### src/rtl/sram_port_ctrl.sv
// sram_port_ctrl
//   Request-side controller for one single-port, write-masked SRAM macro with a
//   one-cycle registered read. Turns a valid/ready request channel into RW0_*
//   strobes, captures read data in the only cycle it is valid, and buffers up to
//   two responses against downstream backpressure.
//
//   Optional feature, enabled by defining SRAM_CLEAR_ON_RESET_EN: after reset the
//   whole array is zero-filled (one word per cycle) before any request is taken.
//
// Ports
//   clock, reset          sole clock; synchronous active-high reset
//   req_valid/req_ready   request handshake
//   req_write             1 = write, 0 = read
//   req_addr/wmask/wdata  word address, per-lane write enable, write data
//   resp_valid/ready      read-response handshake
//   resp_rdata            read data, in request order
//   busy                  zero-fill sweep in progress
//   sram_en/wmode/addr/wmask/wdata  to macro RW0_en/wmode/addr/wmask/wdata
//   sram_rdata            from macro RW0_rdata
module sram_port_ctrl #(
  parameter int unsigned ADDR_W = 7,
  parameter int unsigned DATA_W = 84,
  parameter int unsigned MASK_W = 4
) (
  input  logic              clock,
  input  logic              reset,
  input  logic              req_valid,
  output logic              req_ready,
  input  logic              req_write,
  input  logic [ADDR_W-1:0] req_addr,
  input  logic [MASK_W-1:0] req_wmask,
  input  logic [DATA_W-1:0] req_wdata,
  output logic              resp_valid,
  input  logic              resp_ready,
  output logic [DATA_W-1:0] resp_rdata,
  output logic              busy,
  output logic              sram_en,
  output logic              sram_wmode,
  output logic [ADDR_W-1:0] sram_addr,
  output logic [MASK_W-1:0] sram_wmask,
  output logic [DATA_W-1:0] sram_wdata,
  input  logic [DATA_W-1:0] sram_rdata
);

  logic run;
  logic accept;

`ifdef SRAM_CLEAR_ON_RESET_EN
  typedef enum logic [0:0] {StClear, StRun} state_e;

  state_e            state_q;
  logic [ADDR_W-1:0] sweep_q;
  logic              busy_q;

  always_ff @(posedge clock) begin
    if (reset) begin
      state_q <= StClear;
      sweep_q <= '0;
      busy_q  <= 1'b1;
    end else begin
      case (state_q)
        StClear: begin
          sweep_q <= sweep_q + 1'b1;
          if (&sweep_q) begin
            state_q <= StRun;
            busy_q  <= 1'b0;
          end
        end
        StRun: begin
          state_q <= StRun;
        end
        default: begin
          state_q <= StClear;
        end
      endcase
    end
  end

  assign run  = (state_q == StRun);
  assign busy = busy_q;
`else
  assign run  = 1'b1;
  assign busy = 1'b0;
`endif

  // Response buffer: two entries, pointers toggle between them.
  logic [DATA_W-1:0] fifo_mem_q [2];
  logic              fifo_rd_q;
  logic              fifo_wr_q;
  logic [1:0]        fifo_cnt_q;
  logic              inflight_q;
  logic              fifo_empty;
  logic              push;
  logic              pop;
  logic [1:0]        used;

  assign fifo_empty = (fifo_cnt_q == 2'd0);
  // Credits cover both buffered data and the read whose data lands next cycle.
  assign used       = fifo_cnt_q + {1'b0, inflight_q};
  assign req_ready  = run && !reset && (used < 2'd2);
  assign accept     = req_valid && req_ready;

  // Fresh macro data is only valid this cycle: deliver it or bank it.
  assign resp_valid = !reset && (!fifo_empty || inflight_q);
  assign resp_rdata = fifo_empty ? sram_rdata : fifo_mem_q[fifo_rd_q];
  assign pop        = !fifo_empty && resp_ready;
  assign push       = inflight_q && !(fifo_empty && resp_ready);

  always_comb begin
    sram_en    = 1'b0;
    sram_wmode = 1'b0;
    sram_addr  = req_addr;
    sram_wmask = req_wmask;
    sram_wdata = req_wdata;
`ifdef SRAM_CLEAR_ON_RESET_EN
    if (!run) begin
      sram_en    = !reset;
      sram_wmode = 1'b1;
      sram_addr  = sweep_q;
      sram_wmask = '1;
      sram_wdata = '0;
    end else
`endif
    if (accept) begin
      sram_en    = 1'b1;
      sram_wmode = req_write;
    end
  end

  always_ff @(posedge clock) begin
    if (reset) begin
      inflight_q <= 1'b0;
      fifo_rd_q  <= 1'b0;
      fifo_wr_q  <= 1'b0;
      fifo_cnt_q <= 2'd0;
    end else begin
      inflight_q <= accept && !req_write;
      if (push) fifo_wr_q <= ~fifo_wr_q;
      if (pop)  fifo_rd_q <= ~fifo_rd_q;
      case ({push, pop})
        2'b10:   fifo_cnt_q <= fifo_cnt_q + 2'd1;
        2'b01:   fifo_cnt_q <= fifo_cnt_q - 2'd1;
        default: fifo_cnt_q <= fifo_cnt_q;
      endcase
    end
  end

  always_ff @(posedge clock) begin
    if (push) fifo_mem_q[fifo_wr_q] <= sram_rdata;
  end

endmodule

### config.mk
export PLATFORM = ihp-sg13g2
export DESIGN_NAME = sram_port_ctrl
export DESIGN_NICKNAME = d
export VERILOG_FILES = /design/src/rtl/sram_port_ctrl.sv
export SDC_FILE = /design/constraint.sdc
export NUM_CORES = 1
export LEC_CHECK = 0
export BUFFER_PORTS_ARGS = -buffer_cell sg13g2_buf_1
export CAP_MARGIN = 20
export CORE_MARGIN = 24
export CORE_UTILIZATION = 30
export DETAILED_ROUTE_END_ITERATION = 8
export GPL_ROUTABILITY_DRIVEN = 0
export PLACE_DENSITY = 0.59
export SLEW_MARGIN = 0
export SYNTH_ARGS = -nofsm -noshare
export SYNTH_HDL_FRONTEND = slang
export SYNTH_SLANG_ARGS = --single-unit
### constraint.sdc
create_clock -name clock -period 2.2 [get_ports clock]
set_clock_uncertainty 0.1 [all_clocks]
set_input_delay 0.11 -clock clock [delete_from_list [all_inputs] [get_ports clock]]
set_output_delay 0.11 -clock clock [all_outputs]
set_load 0.05 [all_outputs]
# After elaboration in Yosys (flattened, before gate mapping)
# Memories as Yosys holds them, arrays and structs flattened. A register that Yosys moved wholly into a read port is not among the register bits.
# Cells that the tools add are included.
[op_classes]
eq_ne = 2
n_bitwise = 2
n_lt_le_gt_ge = 1
muxes = 8
add_sub_neg = 3
n_reduce_logical = 14
[ops]
columns = ["operator", "n"]
rows = [
  ["$mux W84", 1],
  ["$logic_and A1 B1 Y1", 7],
  ["$mux W1", 6],
  ["$logic_not A1 Y1", 4],
  ["$pmux W2 S2", 1],
  ["$add A2 B1 Y2", 1],
  ["$add A2 B1 Y2 const B", 1],
  ["$eq A2 B1 Y1 const B", 1],
  ["$eq A2 B2 Y1 const B", 1],
  ["$logic_not A2 Y1", 1],
  ["$lt A2 B2 Y1 const B", 1],
  ["$not A1 Y1", 2],
  ["$reduce_bool A2 Y1", 1],
  ["$sub A2 B1 Y2 const B", 1],
  ["$logic_or A1 B1 Y1", 1],
]
[word_totals]
n_memories = 1
mem_bits_rw = 168
in_bits = 184
output_inout_bits = 184
ff_bits = 5
wordCells = 35
[memory_table]
columns = ["memory", "words", "word_bits", "read_ports", "rd_clocked_by_memory_dff", "write_ports", "line_no", "rtl"]
rows = [
  ["fifo_mem_q", 2, 84, 1, 1, 1, "87", "logic [DATA_W-1:0] fifo_mem_q [2];"],
]

# Logic depth before layout (Yosys ltp)
# Gate-level depths: netlist of the first run.
[depth]
ltp_word = 6
depth_mapped = 7

# Worst setup path after synthesis of the first run
# No wires, ideal clock.
[synth_path]
path_type = "reg-to-output"
startpoint = "register inflight_q"
endpoint = "output sram_wmode"
path_slack_ps = 868
path_stages_with_launch = 5
required_time_ps = 1990
t_arrival_ps = 1122
path_cell_list = "dfrbpq_1 buf_1 nand3_1 a21oi_1 and3_1"
[synth_between]
elab_chain_len = 5
[synth_rtl]
columns = ["element", "line_no", "rtl"]
rows = [
  ["start, declared", "91", "logic inflight_q;"],
  ["start signal, assigned", "137", "inflight_q <= accept && !req_write;"],
  ["$add A2 B1 Y2", "99", "assign used = fifo_cnt_q + {1'b0, inflight_q};"],
  ["$lt A2 B2 Y1", "100", "assign req_ready = run && !reset && (used < 2'd2);"],
  ["$logic_and A1 B1 Y1", "100", ""],
  ["net req_ready", "28", "output logic req_ready,"],
  ["$logic_and A1 B1 Y1", "101", "assign accept = req_valid && req_ready;"],
  ["$mux W1", "124", "if (accept) begin"],
  ["end, declared", "38", "output logic sram_wmode,"],
]
# The timed path passes the listed nets, and every way through them passes these cells.

# Final worst setup path of the first run
[layout_path]
startpoint = "register fifo_cnt_q[1]"
endpoint = "output resp_rdata[82]"
[layout_between]
elab_chain_len = 2
[layout_rtl]
columns = ["element", "line_no", "rtl"]
rows = [
  ["start, declared", "90", "logic [1:0] fifo_cnt_q;"],
  ["start signal, assigned", "141", "2'b10: fifo_cnt_q <= fifo_cnt_q + 2'd1;"],
  ["start signal, assigned", "142", "2'b01: fifo_cnt_q <= fifo_cnt_q - 2'd1;"],
  ["start signal, assigned", "143", "default: fifo_cnt_q <= fifo_cnt_q;"],
  ["$logic_not A2 Y1", "97", "assign fifo_empty = (fifo_cnt_q == 2'd0);"],
  ["$mux W84", "105", "assign resp_rdata = fifo_empty ? sram_rdata : fifo_mem_q[fifo_rd_q];"],
  ["end, declared", "35", "output logic [DATA_W-1:0] resp_rdata,"],
]
# Every way passes these cells.

==> results of run 1 <==
worst max-delay path: cells and delay by family (launching register included):
kind                   cells  cell delay, ns
AO/OA/AOI/OAI              1            0.05
buffers and inverters      5            0.93
flip-flops                 1            0.24
AND/OR/NAND/NOR            2            0.21
layout by cell type (no fill, tap or decap):
master and count:
o21ai_1 85, buf_2 20, buf_8 41, dfrbpq_1 174
a21o_1 1, and3_1 1, a221oi_1 1, nor2_1 4
inv_1 15, buf_4 1, buf_16 16, nand2_1 87
nand3_1 2, mux2_1 169, tiehi 174, a21oi_1 88
nand2b_1 3, xor2_1 1, nor4_1 1, nor2b_1 88
buf_1 239, nor2_2 1, dlygate4sd3_1 88, tielo 1
a21oi_2 2, and2_1 2
logic make-up (layout without fill, tap and decap cells):
logic type	count (synthesis)	in the layout	synth area share [%]
simple gates	189	189	9.58
compound gates	177	177	10.0
flops	174	174	52.5
mux	169	169	18.9
buf+inv	158	420	8.92
other cells	2	175	0.0893
xor+xnor	1	1	0.0893
power groups by stage:
stage	clock, mW	combinational [mW]	sequential (mW)
floorplan	0	1.13	5.16
global placement	0	1.19	5.21
detailed placement	0	1.20	5.23
CTS	3.33	1.30	5.19
global route	3.48	1.42	5.24
finish	3.24	1.29	5.19
timing repair:
item / in CTS / in global routing
gates resized for setup: 0 / 4
endpoints found under the hold margin: 174 / 0
setup endpoints to repair: 0 / 4
hold buffers: 88 / 0
registers in the layout, summed over array words and instances (netlist names), named ones only:
name	count
fifo_mem_q	168
fifo_cnt_q	2
fifo_rd_q	1
fifo_wr_q	1
inflight_q	1
stage by stage:
step	power (mW)	worst slack [ns]	cells	hold WS [ns]
detailed placement	6.42	0.520	1154	0.120
global placement	6.40	0.549	1154	0.120
floorplan	6.29	0.868	1043	0.127
CTS	9.83	0.103	1305	0.120
finish	9.72	0.189	1305	0.120
global route	10.1	0.000151	1305	0.120
synthesized netlist by cell type:
| library cell | instances |
|---|---|
| o21ai_1 | 85 |
| nand2_1 | 87 |
| nand3_1 | 2 |
| tiehi | 1 |
| a21oi_1 | 88 |
| buf_8 | 15 |
| a21oi_2 | 2 |
| nand2b_1 | 3 |
| inv_1 | 1 |
| dfrbpq_1 | 174 |
| buf_1 | 115 |
| nor2_1 | 4 |
| buf_2 | 25 |
| nor2_2 | 1 |
| buf_4 | 2 |
| and3_1 | 1 |
| a21o_1 | 1 |
| xor2_1 | 1 |
| nor2b_1 | 88 |
| and2_1 | 2 |
| mux2_1 | 169 |
| a221oi_1 | 1 |
| tielo | 1 |
| nor4_1 | 1 |
how the worst min path moves through the flow:
stage	from	end
2_1_floorplan	req_write	inflight_q
3_3_place_gp	req_addr[5]	sram_addr[5]
3_5_place_dp	req_addr[5]	sram_addr[5]
4_1_cts	req_addr[5]	sram_addr[5]
5_1_grt	req_wdata[59]	sram_wdata[59]
6_report	req_wdata[18]	sram_wdata[18]
area by class of cell:
class,count,area share (%)
inverters,1,0.0257
flip-flops and latches,174,40.2
repair buffers,356,16.8
multi-input cells,536,29.5
clock buffers,49,7.10
clock inverters,14,0.359
tie cells,175,5.99
metal layers:
| layer | wire length (microns) | vias to the layer above | track usage (%) |
|---|---|---|---|
| Metal5 | 0 | - | 0 |
| Metal2 | 16900 | 3075 | 12.4 |
| Metal4 | 301 | 0 | 0 |
| Metal3 | 15300 | 62 | 9.53 |
| Metal1 | - | 3687 | - |
==> results.sh, run 1 <==
export IMPL_ff_latch_area_sq_um=8520
export IMPL_pwr_share_comb_pct=13.3
export IMPL_worstRegToRegCells=5
export IMPL_postCtsSetupBuffers=0
export IMPL_viasPerCell=5.23
export IMPL_hold_depth=0
export IMPL_wl_mm=32.6
export IMPL_startpoint="fifo_cnt_q[1]"
export IMPL_critPathMostFrequentCell="buf_1"
export IMPL_sequentialPowerShare_pct=53.3
export IMPL_min_path_type="input pin to primary output"
export IMPL_power_switching_mw=1.87
export IMPL_cts_max_level=5
export IMPL_ant_nets=0
export IMPL_dr_pass1_iters=4
export IMPL_setup_viol=0
export IMPL_cp_arrival_ns=1.80
export IMPL_drv_fanout=1
export IMPL_antenna_found_initial=0
export IMPL_syn_inst=870
export IMPL_layout_min_cycle_time_ns=2.01
export IMPL_end_kind="primary output"
export IMPL_drtIter0Drc=268
export IMPL_clkTransAtPathRegs_ns=0.03
export IMPL_routedWlPerCell_microns=25.0
export IMPL_grt_pass1_wl_mm=49.4
export IMPL_port_buffers=176
export IMPL_crit_path_max_fanout=8
export IMPL_grt_usage_pct=5.42
export IMPL_start_util_pct=30.8
export IMPL_critPathLaunchType="flip-flop"
export IMPL_multi_input_area_sq_um=6260
export IMPL_slew_violations=0
export IMPL_syn_area_sq_um=16300
export IMPL_cts_buffers=49
export IMPL_synthTopCellsByArea="dfrbpq_1 (52%), mux2_1 (19%), buf_1 (5.1%), a21oi_1 (4.9%), nor2b_1 (4.9%)"
export IMPL_power_density_nw_per_um2=459
export IMPL_dpl_cell_area_sq_um=18200
export IMPL_worstMarginPinSlew_ns=0.317
export IMPL_clock_sinks=174
export IMPL_coreArea_sq_um=52700
export IMPL_ys_warn_count=1
export IMPL_crit_path_end="resp_rdata[82]"
export IMPL_status="finished, violations left"
export IMPL_fill_cells=3225
export IMPL_period_share_pct=91.4
export IMPL_vias=6824
export IMPL_antennaDiodeCount=0
export IMPL_final_area_sq_um=21200
export IMPL_path_class="flip-flop to primary output"
export IMPL_clockPowerShare_pct=33.4
export IMPL_leakage_nw=2110
export IMPL_dp_hpwl_mm=24.5
export IMPL_sw_frac_of_total_pct=19.3
export IMPL_die_x_microns=281
export IMPL_max_freq_mhz=497
export IMPL_die_y_microns=281
export IMPL_reg2reg_slack_ns=0.70
export IMPL_cts_tree="done"
export IMPL_yosysTopAreaCellShare_pct=52.5
export IMPL_final_nets=1477
export IMPL_synth_top_area_cell="dfrbpq_1"
export IMPL_slowest_delay_ns=0.24
export IMPL_syn_avg_cell_area_sq_um=18.7
export IMPL_internal_power_mw=7.85
export IMPL_yosys_register_bits=174
export IMPL_syn_to_final_growth_pct=30.4
export IMPL_cts_path_max_buffers=3
export IMPL_slew_headroom_pct=87.3
export IMPL_cap_violations=0
export IMPL_gr_total_overflow=0
export IMPL_route_detailed_drc=0
export IMPL_max_vdd_ir_drop_uv=5270
export IMPL_taps=0
export IMPL_synth_distinct_cells=24
export IMPL_seq_area_frac_synth_pct=52.5
export IMPL_grt_max_degree=17
export IMPL_cts_root_buf="buf_8"
export IMPL_rsz0062_at_grt="false"
export IMPL_drive_gt1_share_pct=6.21
export IMPL_rows=60
export IMPL_final_util_pct=40.2
export IMPL_clkLatencyLatePin_ns=0.37
export IMPL_violations="fanout limit"
export IMPL_cpMaxStageDelayCell="dfrbpq_1"
export IMPL_ios=368
export IMPL_dieArea_sq_um=78800
export IMPL_crit_required_ns=1.99
export IMPL_path_cells="nor2_2 -> buf_2 -> buf_1 -> buf_1 -> buf_1 -> nand2_1 -> o21ai_1 -> buf_1"
export IMPL_r2r_end="fifo_mem_q[0][72]"
export IMPL_final_hold_viol_count=0
export IMPL_grt_pass1_vias=7274
export IMPL_setup_tns_ns=0
export IMPL_r2r_start="fifo_cnt_q[1]"
No activity file was read; power rests on OpenSTA's default activity.
==> inputs of run 2 (changes only) <==
==> constraint.sdc (replaced) <==
create_clock -name clock -period 2.2 [get_ports clock]
set_clock_uncertainty 0.1 [all_clocks]
set_input_delay 0 -clock clock [delete_from_list [all_inputs] [get_ports clock]]
set_output_delay 0 -clock clock [all_outputs]
set_load 0.05 [all_outputs]
==> run 2 against run 1 <==
- the run still ends with fanout limit unresolved
- via count grew 4.4%
- count of clock-buffer cells in the layout is the same
- first-iteration DRC count shrank 0.37%
- global-route usage grew 0.93 points
- non-clock buffer count grew 93
- clock power is essentially flat
- die area is the same
- setup slack gained 0.059 ns
- maximum frequency grew 3.0%
- register-to-register slack lost 0.22 ns
- largest power group unchanged
==> results.sh, run 2 (synthesis results as in run 1) <==
export IMPL_layout_min_cycle_time_ns=1.95
export IMPL_ios=368
export IMPL_r2r_end="fifo_mem_q[0][55]"
export IMPL_final_nets=1570
export IMPL_path_class="flip-flop to primary output"
export IMPL_worstMarginPinSlew_ns=0.292
export IMPL_setup_tns_ns=0
export IMPL_antennaDiodeCount=0
export IMPL_reg_top3="fifo_mem_q: 168 flops, fifo_cnt_q: 2 flops"
export IMPL_cts_resized=0
export IMPL_worstRegToRegCells=6
export IMPL_cp_arrival_ns=1.85
export IMPL_min_path_type="input pin to flip-flop"
export IMPL_vias=7124
export IMPL_setup_viol=0
export IMPL_end_kind="primary output"
export IMPL_crit_required_ns=2.10
export IMPL_die_x_microns=281
export IMPL_drive_gt1_share_pct=4.58
export IMPL_r2r_start="fifo_cnt_q[1]"
export IMPL_wl_metal3_mm=15.6
export IMPL_grt_max_degree=17
export IMPL_dr_pass1_iters=4
export IMPL_rows=60
export IMPL_rsz0062_at_grt="false"
export IMPL_slew_headroom_pct=88.3
export IMPL_regMostFlops="fifo_mem_q"
export IMPL_clkLatencyLatePin_ns=0.37
export IMPL_critPathLaunchType="flip-flop"
export IMPL_taps=0
export IMPL_start_util_pct=30.8
export IMPL_wl_mm=39.4
export IMPL_final_hold_viol_count=0
export IMPL_cts_path_max_buffers=3
export IMPL_grt_usage_pct=6.35
export IMPL_cts_max_level=5
export IMPL_gr_total_overflow=0
export IMPL_violations="fanout limit"
export IMPL_viasPerCell=5.10
export IMPL_status="finished, violations left"
export IMPL_syn_to_final_growth_pct=39.3
export IMPL_clkTransAtPathRegs_ns=0.03
export IMPL_coreArea_sq_um=52700
export IMPL_drv_fanout=1
export IMPL_cts_tree="done"
export IMPL_dr_wl_metal4_microns=630
export IMPL_reg2reg_slack_ns=0.48
export IMPL_die_y_microns=281
export IMPL_cts_buffers=49
export IMPL_clock_sinks=174
export IMPL_cap_violations=0
export IMPL_startpoint="fifo_cnt_q[1]"
export IMPL_drtIter0Drc=267
export IMPL_largest_reg_flops=168
export IMPL_final_common_cell="buf_1"
export IMPL_layout_common_cells="buf_1 (253), dlygate4sd3_1 (184), dfrbpq_1 (174), tiehi (174), mux2_1 (169)"
export IMPL_fill_cells=3120
export IMPL_routedWlPerCell_microns=28.2
export IMPL_max_vdd_ir_drop_uv=6050
export IMPL_antenna_found_initial=0
export IMPL_ant_nets=0
export IMPL_dieArea_sq_um=78800
export IMPL_port_buffers=176
export IMPL_grt_pass1_vias=7614
export IMPL_slew_violations=0
export IMPL_cts_root_buf="buf_8"
export IMPL_route_detailed_drc=0
export IMPL_place_inst=1151
export IMPL_final_cells=1398
export IMPL_power_density_nw_per_um2=440
export IMPL_crit_path_end="resp_rdata[52]"
export IMPL_metal2_length_mm=23.1
export IMPL_grt_pass1_wl_mm=56.9
export IMPL_max_freq_mhz=512
export IMPL_leakage_nw=2050
export IMPL_dp_hpwl_mm=24.3
export IMPL_period_share_pct=88.7
export IMPL_crit_path_max_fanout=8
## run 2: cell count changes in the layout (fill, tap and decap cells not counted), sizes merged
cell / change
dlygate4sd3: +96
buf: -3
## run 2: per-stage QoR
| step | cell area, sq um | util, % | hold slack (ns) | total power [mW] | setup WS, ns |
|---|---|---|---|---|---|
| 2_1_floorplan | 17500 | - | 0.0168 | 6.29 | 0.978 |
| 3_3_place_gp | 18000 | 34.2 | -0.0998 | 6.38 | 0.675 |
| 3_5_place_dp | 18100 | 34.3 | -0.0998 | 6.40 | 0.413 |
| 4_1_cts | 22600 | 43.0 | 0.0737 | 10.1 | 0.217 |
| 5_1_grt | 22600 | 43.0 | 0.0823 | 10.4 | 0.0672 |
| 6_report | 22600 | 43.0 | 0.118 | 9.97 | 0.248 |
## run 2: worst min-delay path by stage
stage                        end            from  cells past startpoint
2_1_floorplan         inflight_q       req_write                      2
3_3_place_gp        sram_addr[5]     req_addr[5]                      0
3_5_place_dp        sram_addr[5]     req_addr[5]                      0
4_1_cts        fifo_mem_q[1][11]  sram_rdata[11]                      3
5_1_grt        fifo_mem_q[1][34]  sram_rdata[34]                      3
6_report       fifo_mem_q[0][74]  sram_rdata[74]                      3
## run 2: cell type report
type	instances	area [sq um]	share of cell area [%]
Sequential cell	174	8520	37.7
Multi-Input combinational cell	536	6260	27.7
Timing Repair Buffer	449	5000	22.1
Clock buffer	49	1500	6.64
Tie cell	175	1270	5.61
Clock inverter	14	76.2	0.337
Inverter	1	5.44	0.0240
## run 2: metal layers
metal   part of all wire [%]  global-route usage [%]
Metal5                     0                       0
Metal3                    40                    9.51
Metal4                   1.6                  0.0878
Metal2                    59                    16.5
## run 2: power by group
group | switching [mW] | internal (mW)
clock | 1.06 | 2.18
combinational | 0.795 | 0.747
sequential | 0.185 | 5.01
## run 2: critical path, stage by stage (launching register included)
cell and delay, ns:
dfrbpq_1 0.24, nor2_2 0.14, buf_2 0.19, buf_1 0.20, buf_1 0.16, buf_1 0.18, nand2_1 0.08, o21ai_1 0.06
buf_1 0.24
## run 2: what timing repair did
item	in CTS	in global routing
hold buffers	184	0
setup buffers	0	0
hold endpoints to repair	269	0
==> inputs of run 3 (changes only) <==
--- a/config.mk
+++ b/config.mk
@@ -11,6 +11,7 @@
 export CORE_UTILIZATION = 30
 export DETAILED_ROUTE_END_ITERATION = 8
 export GPL_ROUTABILITY_DRIVEN = 0
+export GPL_TIMING_DRIVEN = 0
 export PLACE_DENSITY = 0.59
 export SLEW_MARGIN = 0
 export SYNTH_ARGS = -nofsm -noshare
==> run 3 against run 2 <==
- the run still ends with fanout limit unresolved
- design area is 1.6% higher
- setup slack lost 0.0060 ns
- total power is 0.53% higher
- count of clock-buffer cells in the layout unchanged
- core utilization is 0.67 points higher
- hold slack got worse by 0.023 ns
- register-to-register slack lost 0.24 ns
- sequential cell count unchanged
- maximum frequency shrank 0.31%
- critical path depth rose by 2
- final cell count is 8.7% higher
- highest routed layer unchanged
==> results.sh, run 3 (synthesis results as in run 1) <==
export IMPL_status="finished, violations left"
export IMPL_violations="fanout limit"
export IMPL_worstMarginPinSlew_ns=0.369
export IMPL_cap_violations=0
export IMPL_cts_tree="done"
export IMPL_final_area_sq_um=23000
export IMPL_final_hold_viol_count=0
export IMPL_syn_to_final_growth_pct=41.5
export IMPL_place_inst=1367
export IMPL_final_nets=1691
export IMPL_wl_mm=45.1
export IMPL_end_kind="flip-flop"
export IMPL_final_common_cell="buf_1"
export IMPL_start_util_pct=30.8
export IMPL_cts_buffers=49
export IMPL_largest_reg_flops=168
export IMPL_clkTransAtPathRegs_ns=0.03
export IMPL_regMostFlops="fifo_mem_q"
export IMPL_final_cells=1519
export IMPL_dieArea_sq_um=78800
export IMPL_rows=60
export IMPL_viasPerCell=5.07
export IMPL_taps=0
export IMPL_period_share_pct=89.0
export IMPL_clkLatencyLatePin_ns=0.39
export IMPL_holdWs_ns=0.0953
export IMPL_metal2_length_mm=25.6
export IMPL_antenna_found_initial=0
export IMPL_critPathLaunchType="flip-flop"
export IMPL_p_total_mw=10.0
export IMPL_cts_root_buf="buf_8"
export IMPL_worstRegToRegCells=10
export IMPL_rsz0062_at_grt="false"
export IMPL_dp_hpwl_mm=35.9
export IMPL_coreArea_sq_um=52700
export IMPL_slew_violations=0
export IMPL_drive_gt1_share_pct=9.08
export IMPL_cpMaxStageDelayCell="buf_1"
export IMPL_cp_arrival_ns=2.11
export IMPL_dr_wl_metal4_microns=812
export IMPL_wl_metal3_mm=18.7
export IMPL_layout_common_cells="buf_1 (395), dfrbpq_1 (174), tiehi (174)"
export IMPL_cts_path_max_buffers=3
export IMPL_dr_pass1_iters=4
export IMPL_power_density_nw_per_um2=436
export IMPL_hold_depth=3
export IMPL_gr_total_overflow=0
export IMPL_drv_fanout=1
export IMPL_layout_min_cycle_time_ns=1.96
export IMPL_ios=368
export IMPL_slew_headroom_pct=85.3
export IMPL_path_class="flip-flop to flip-flop"
export IMPL_drtIter0Drc=255
export IMPL_path_cells="buf_4 -> nor2_2 -> buf_8 -> buf_2 -> a21oi_2 -> buf_8 -> buf_1 -> buf_8 -> buf_1 -> mux2_1"
export IMPL_grt_max_degree=17
export IMPL_cts_max_level=5
export IMPL_routedWlPerCell_microns=29.7
export IMPL_max_vdd_ir_drop_uv=7460
export IMPL_antennaDiodeCount=0
export IMPL_clock_sinks=174
export IMPL_die_x_microns=281
export IMPL_grt_pass1_vias=8386
export IMPL_die_y_microns=281
export IMPL_vias=7708
export IMPL_postCtsSetupBuffers=0
export IMPL_setup_viol=0
export IMPL_slowest_delay_ns=0.31
export IMPL_dpl_cell_area_sq_um=19900
export IMPL_setup_tns_ns=0
export IMPL_port_buffers=269
export IMPL_min_path_type="input pin to flip-flop"
export IMPL_max_freq_mhz=511
export IMPL_route_detailed_drc=0
export IMPL_crit_required_ns=2.35
export IMPL_grt_usage_pct=7.33
export IMPL_critPathMostFrequentCell="buf_8"
export IMPL_crit_path_max_fanout=8
export IMPL_leakage_nw=2020
export IMPL_reg_top3="fifo_mem_q: 168 flops, fifo_cnt_q: 2 flops"
export IMPL_ant_nets=0
export IMPL_grt_pass1_wl_mm=65.0
## run 3: what timing repair did
action | 4_1_cts | 5_1_grt
gates cloned | 0 | 0
setup endpoints to repair | 59 | 79
endpoints found under the hold margin | 174 | 0
hold buffers | 89 | 0
gates resized for setup | 8 | 40
## run 3: through the flow
step / worst slack, ns / utilization, %
2_1_floorplan: 0.978 / -
4_1_cts: 0.0159 / 43.5
5_1_grt: 0.000477 / 43.6
3_5_place_dp: 0.0517 / 37.7
6_report: 0.242 / 43.6
3_3_place_gp: 0.700 / 36.9
## run 3: per-layer routing
layer	part of all wire, %	GRT usage, %	vias to the layer above
Metal5	0	0	-
Metal4	1.8	0.126	0
Metal3	42	11.4	84
Metal2	57	18.5	3511
Metal1	-	-	4113
## run 3: worst max-delay path: cells and delay by family (launching register included)
family                 cells  cell delay [ns]
buffers and inverters      7             1.15
DFF                        1             0.17
muxes                      1             0.23
AOI/OAI and AO/OA          1             0.12
and+or+nand+nor            1             0.05
## run 3: worst paths after layout
check        slack (ns)           endpoint              start
max reg2reg        0.24  fifo_mem_q[1][77]      fifo_cnt_q[1]
max                0.24  fifo_mem_q[1][77]      fifo_cnt_q[1]
min reg2reg        0.21  fifo_mem_q[0][42]  fifo_mem_q[0][42]
min                 0.1  fifo_mem_q[1][13]     sram_rdata[13]
## run 3: final cells by class
| class | instances | area [sq um] |
|---|---|---|
| Buffer | 157 | 1440 |
| Clock buffer | 49 | 1500 |
| Clock inverter | 14 | 76.2 |
| Fill cell | 3180 | 29700 |
| Inverter | 1 | 5.44 |
| Multi-Input combinational cell | 536 | 6260 |
| Sequential cell | 174 | 8520 |
| Tie cell | 175 | 1270 |
| Timing Repair Buffer | 413 | 3910 |
## run 3: power breakdown
part	switching, mW	internal (mW)
clock	1.11	2.18
combinational	0.816	0.730
sequential	0.180	5.01
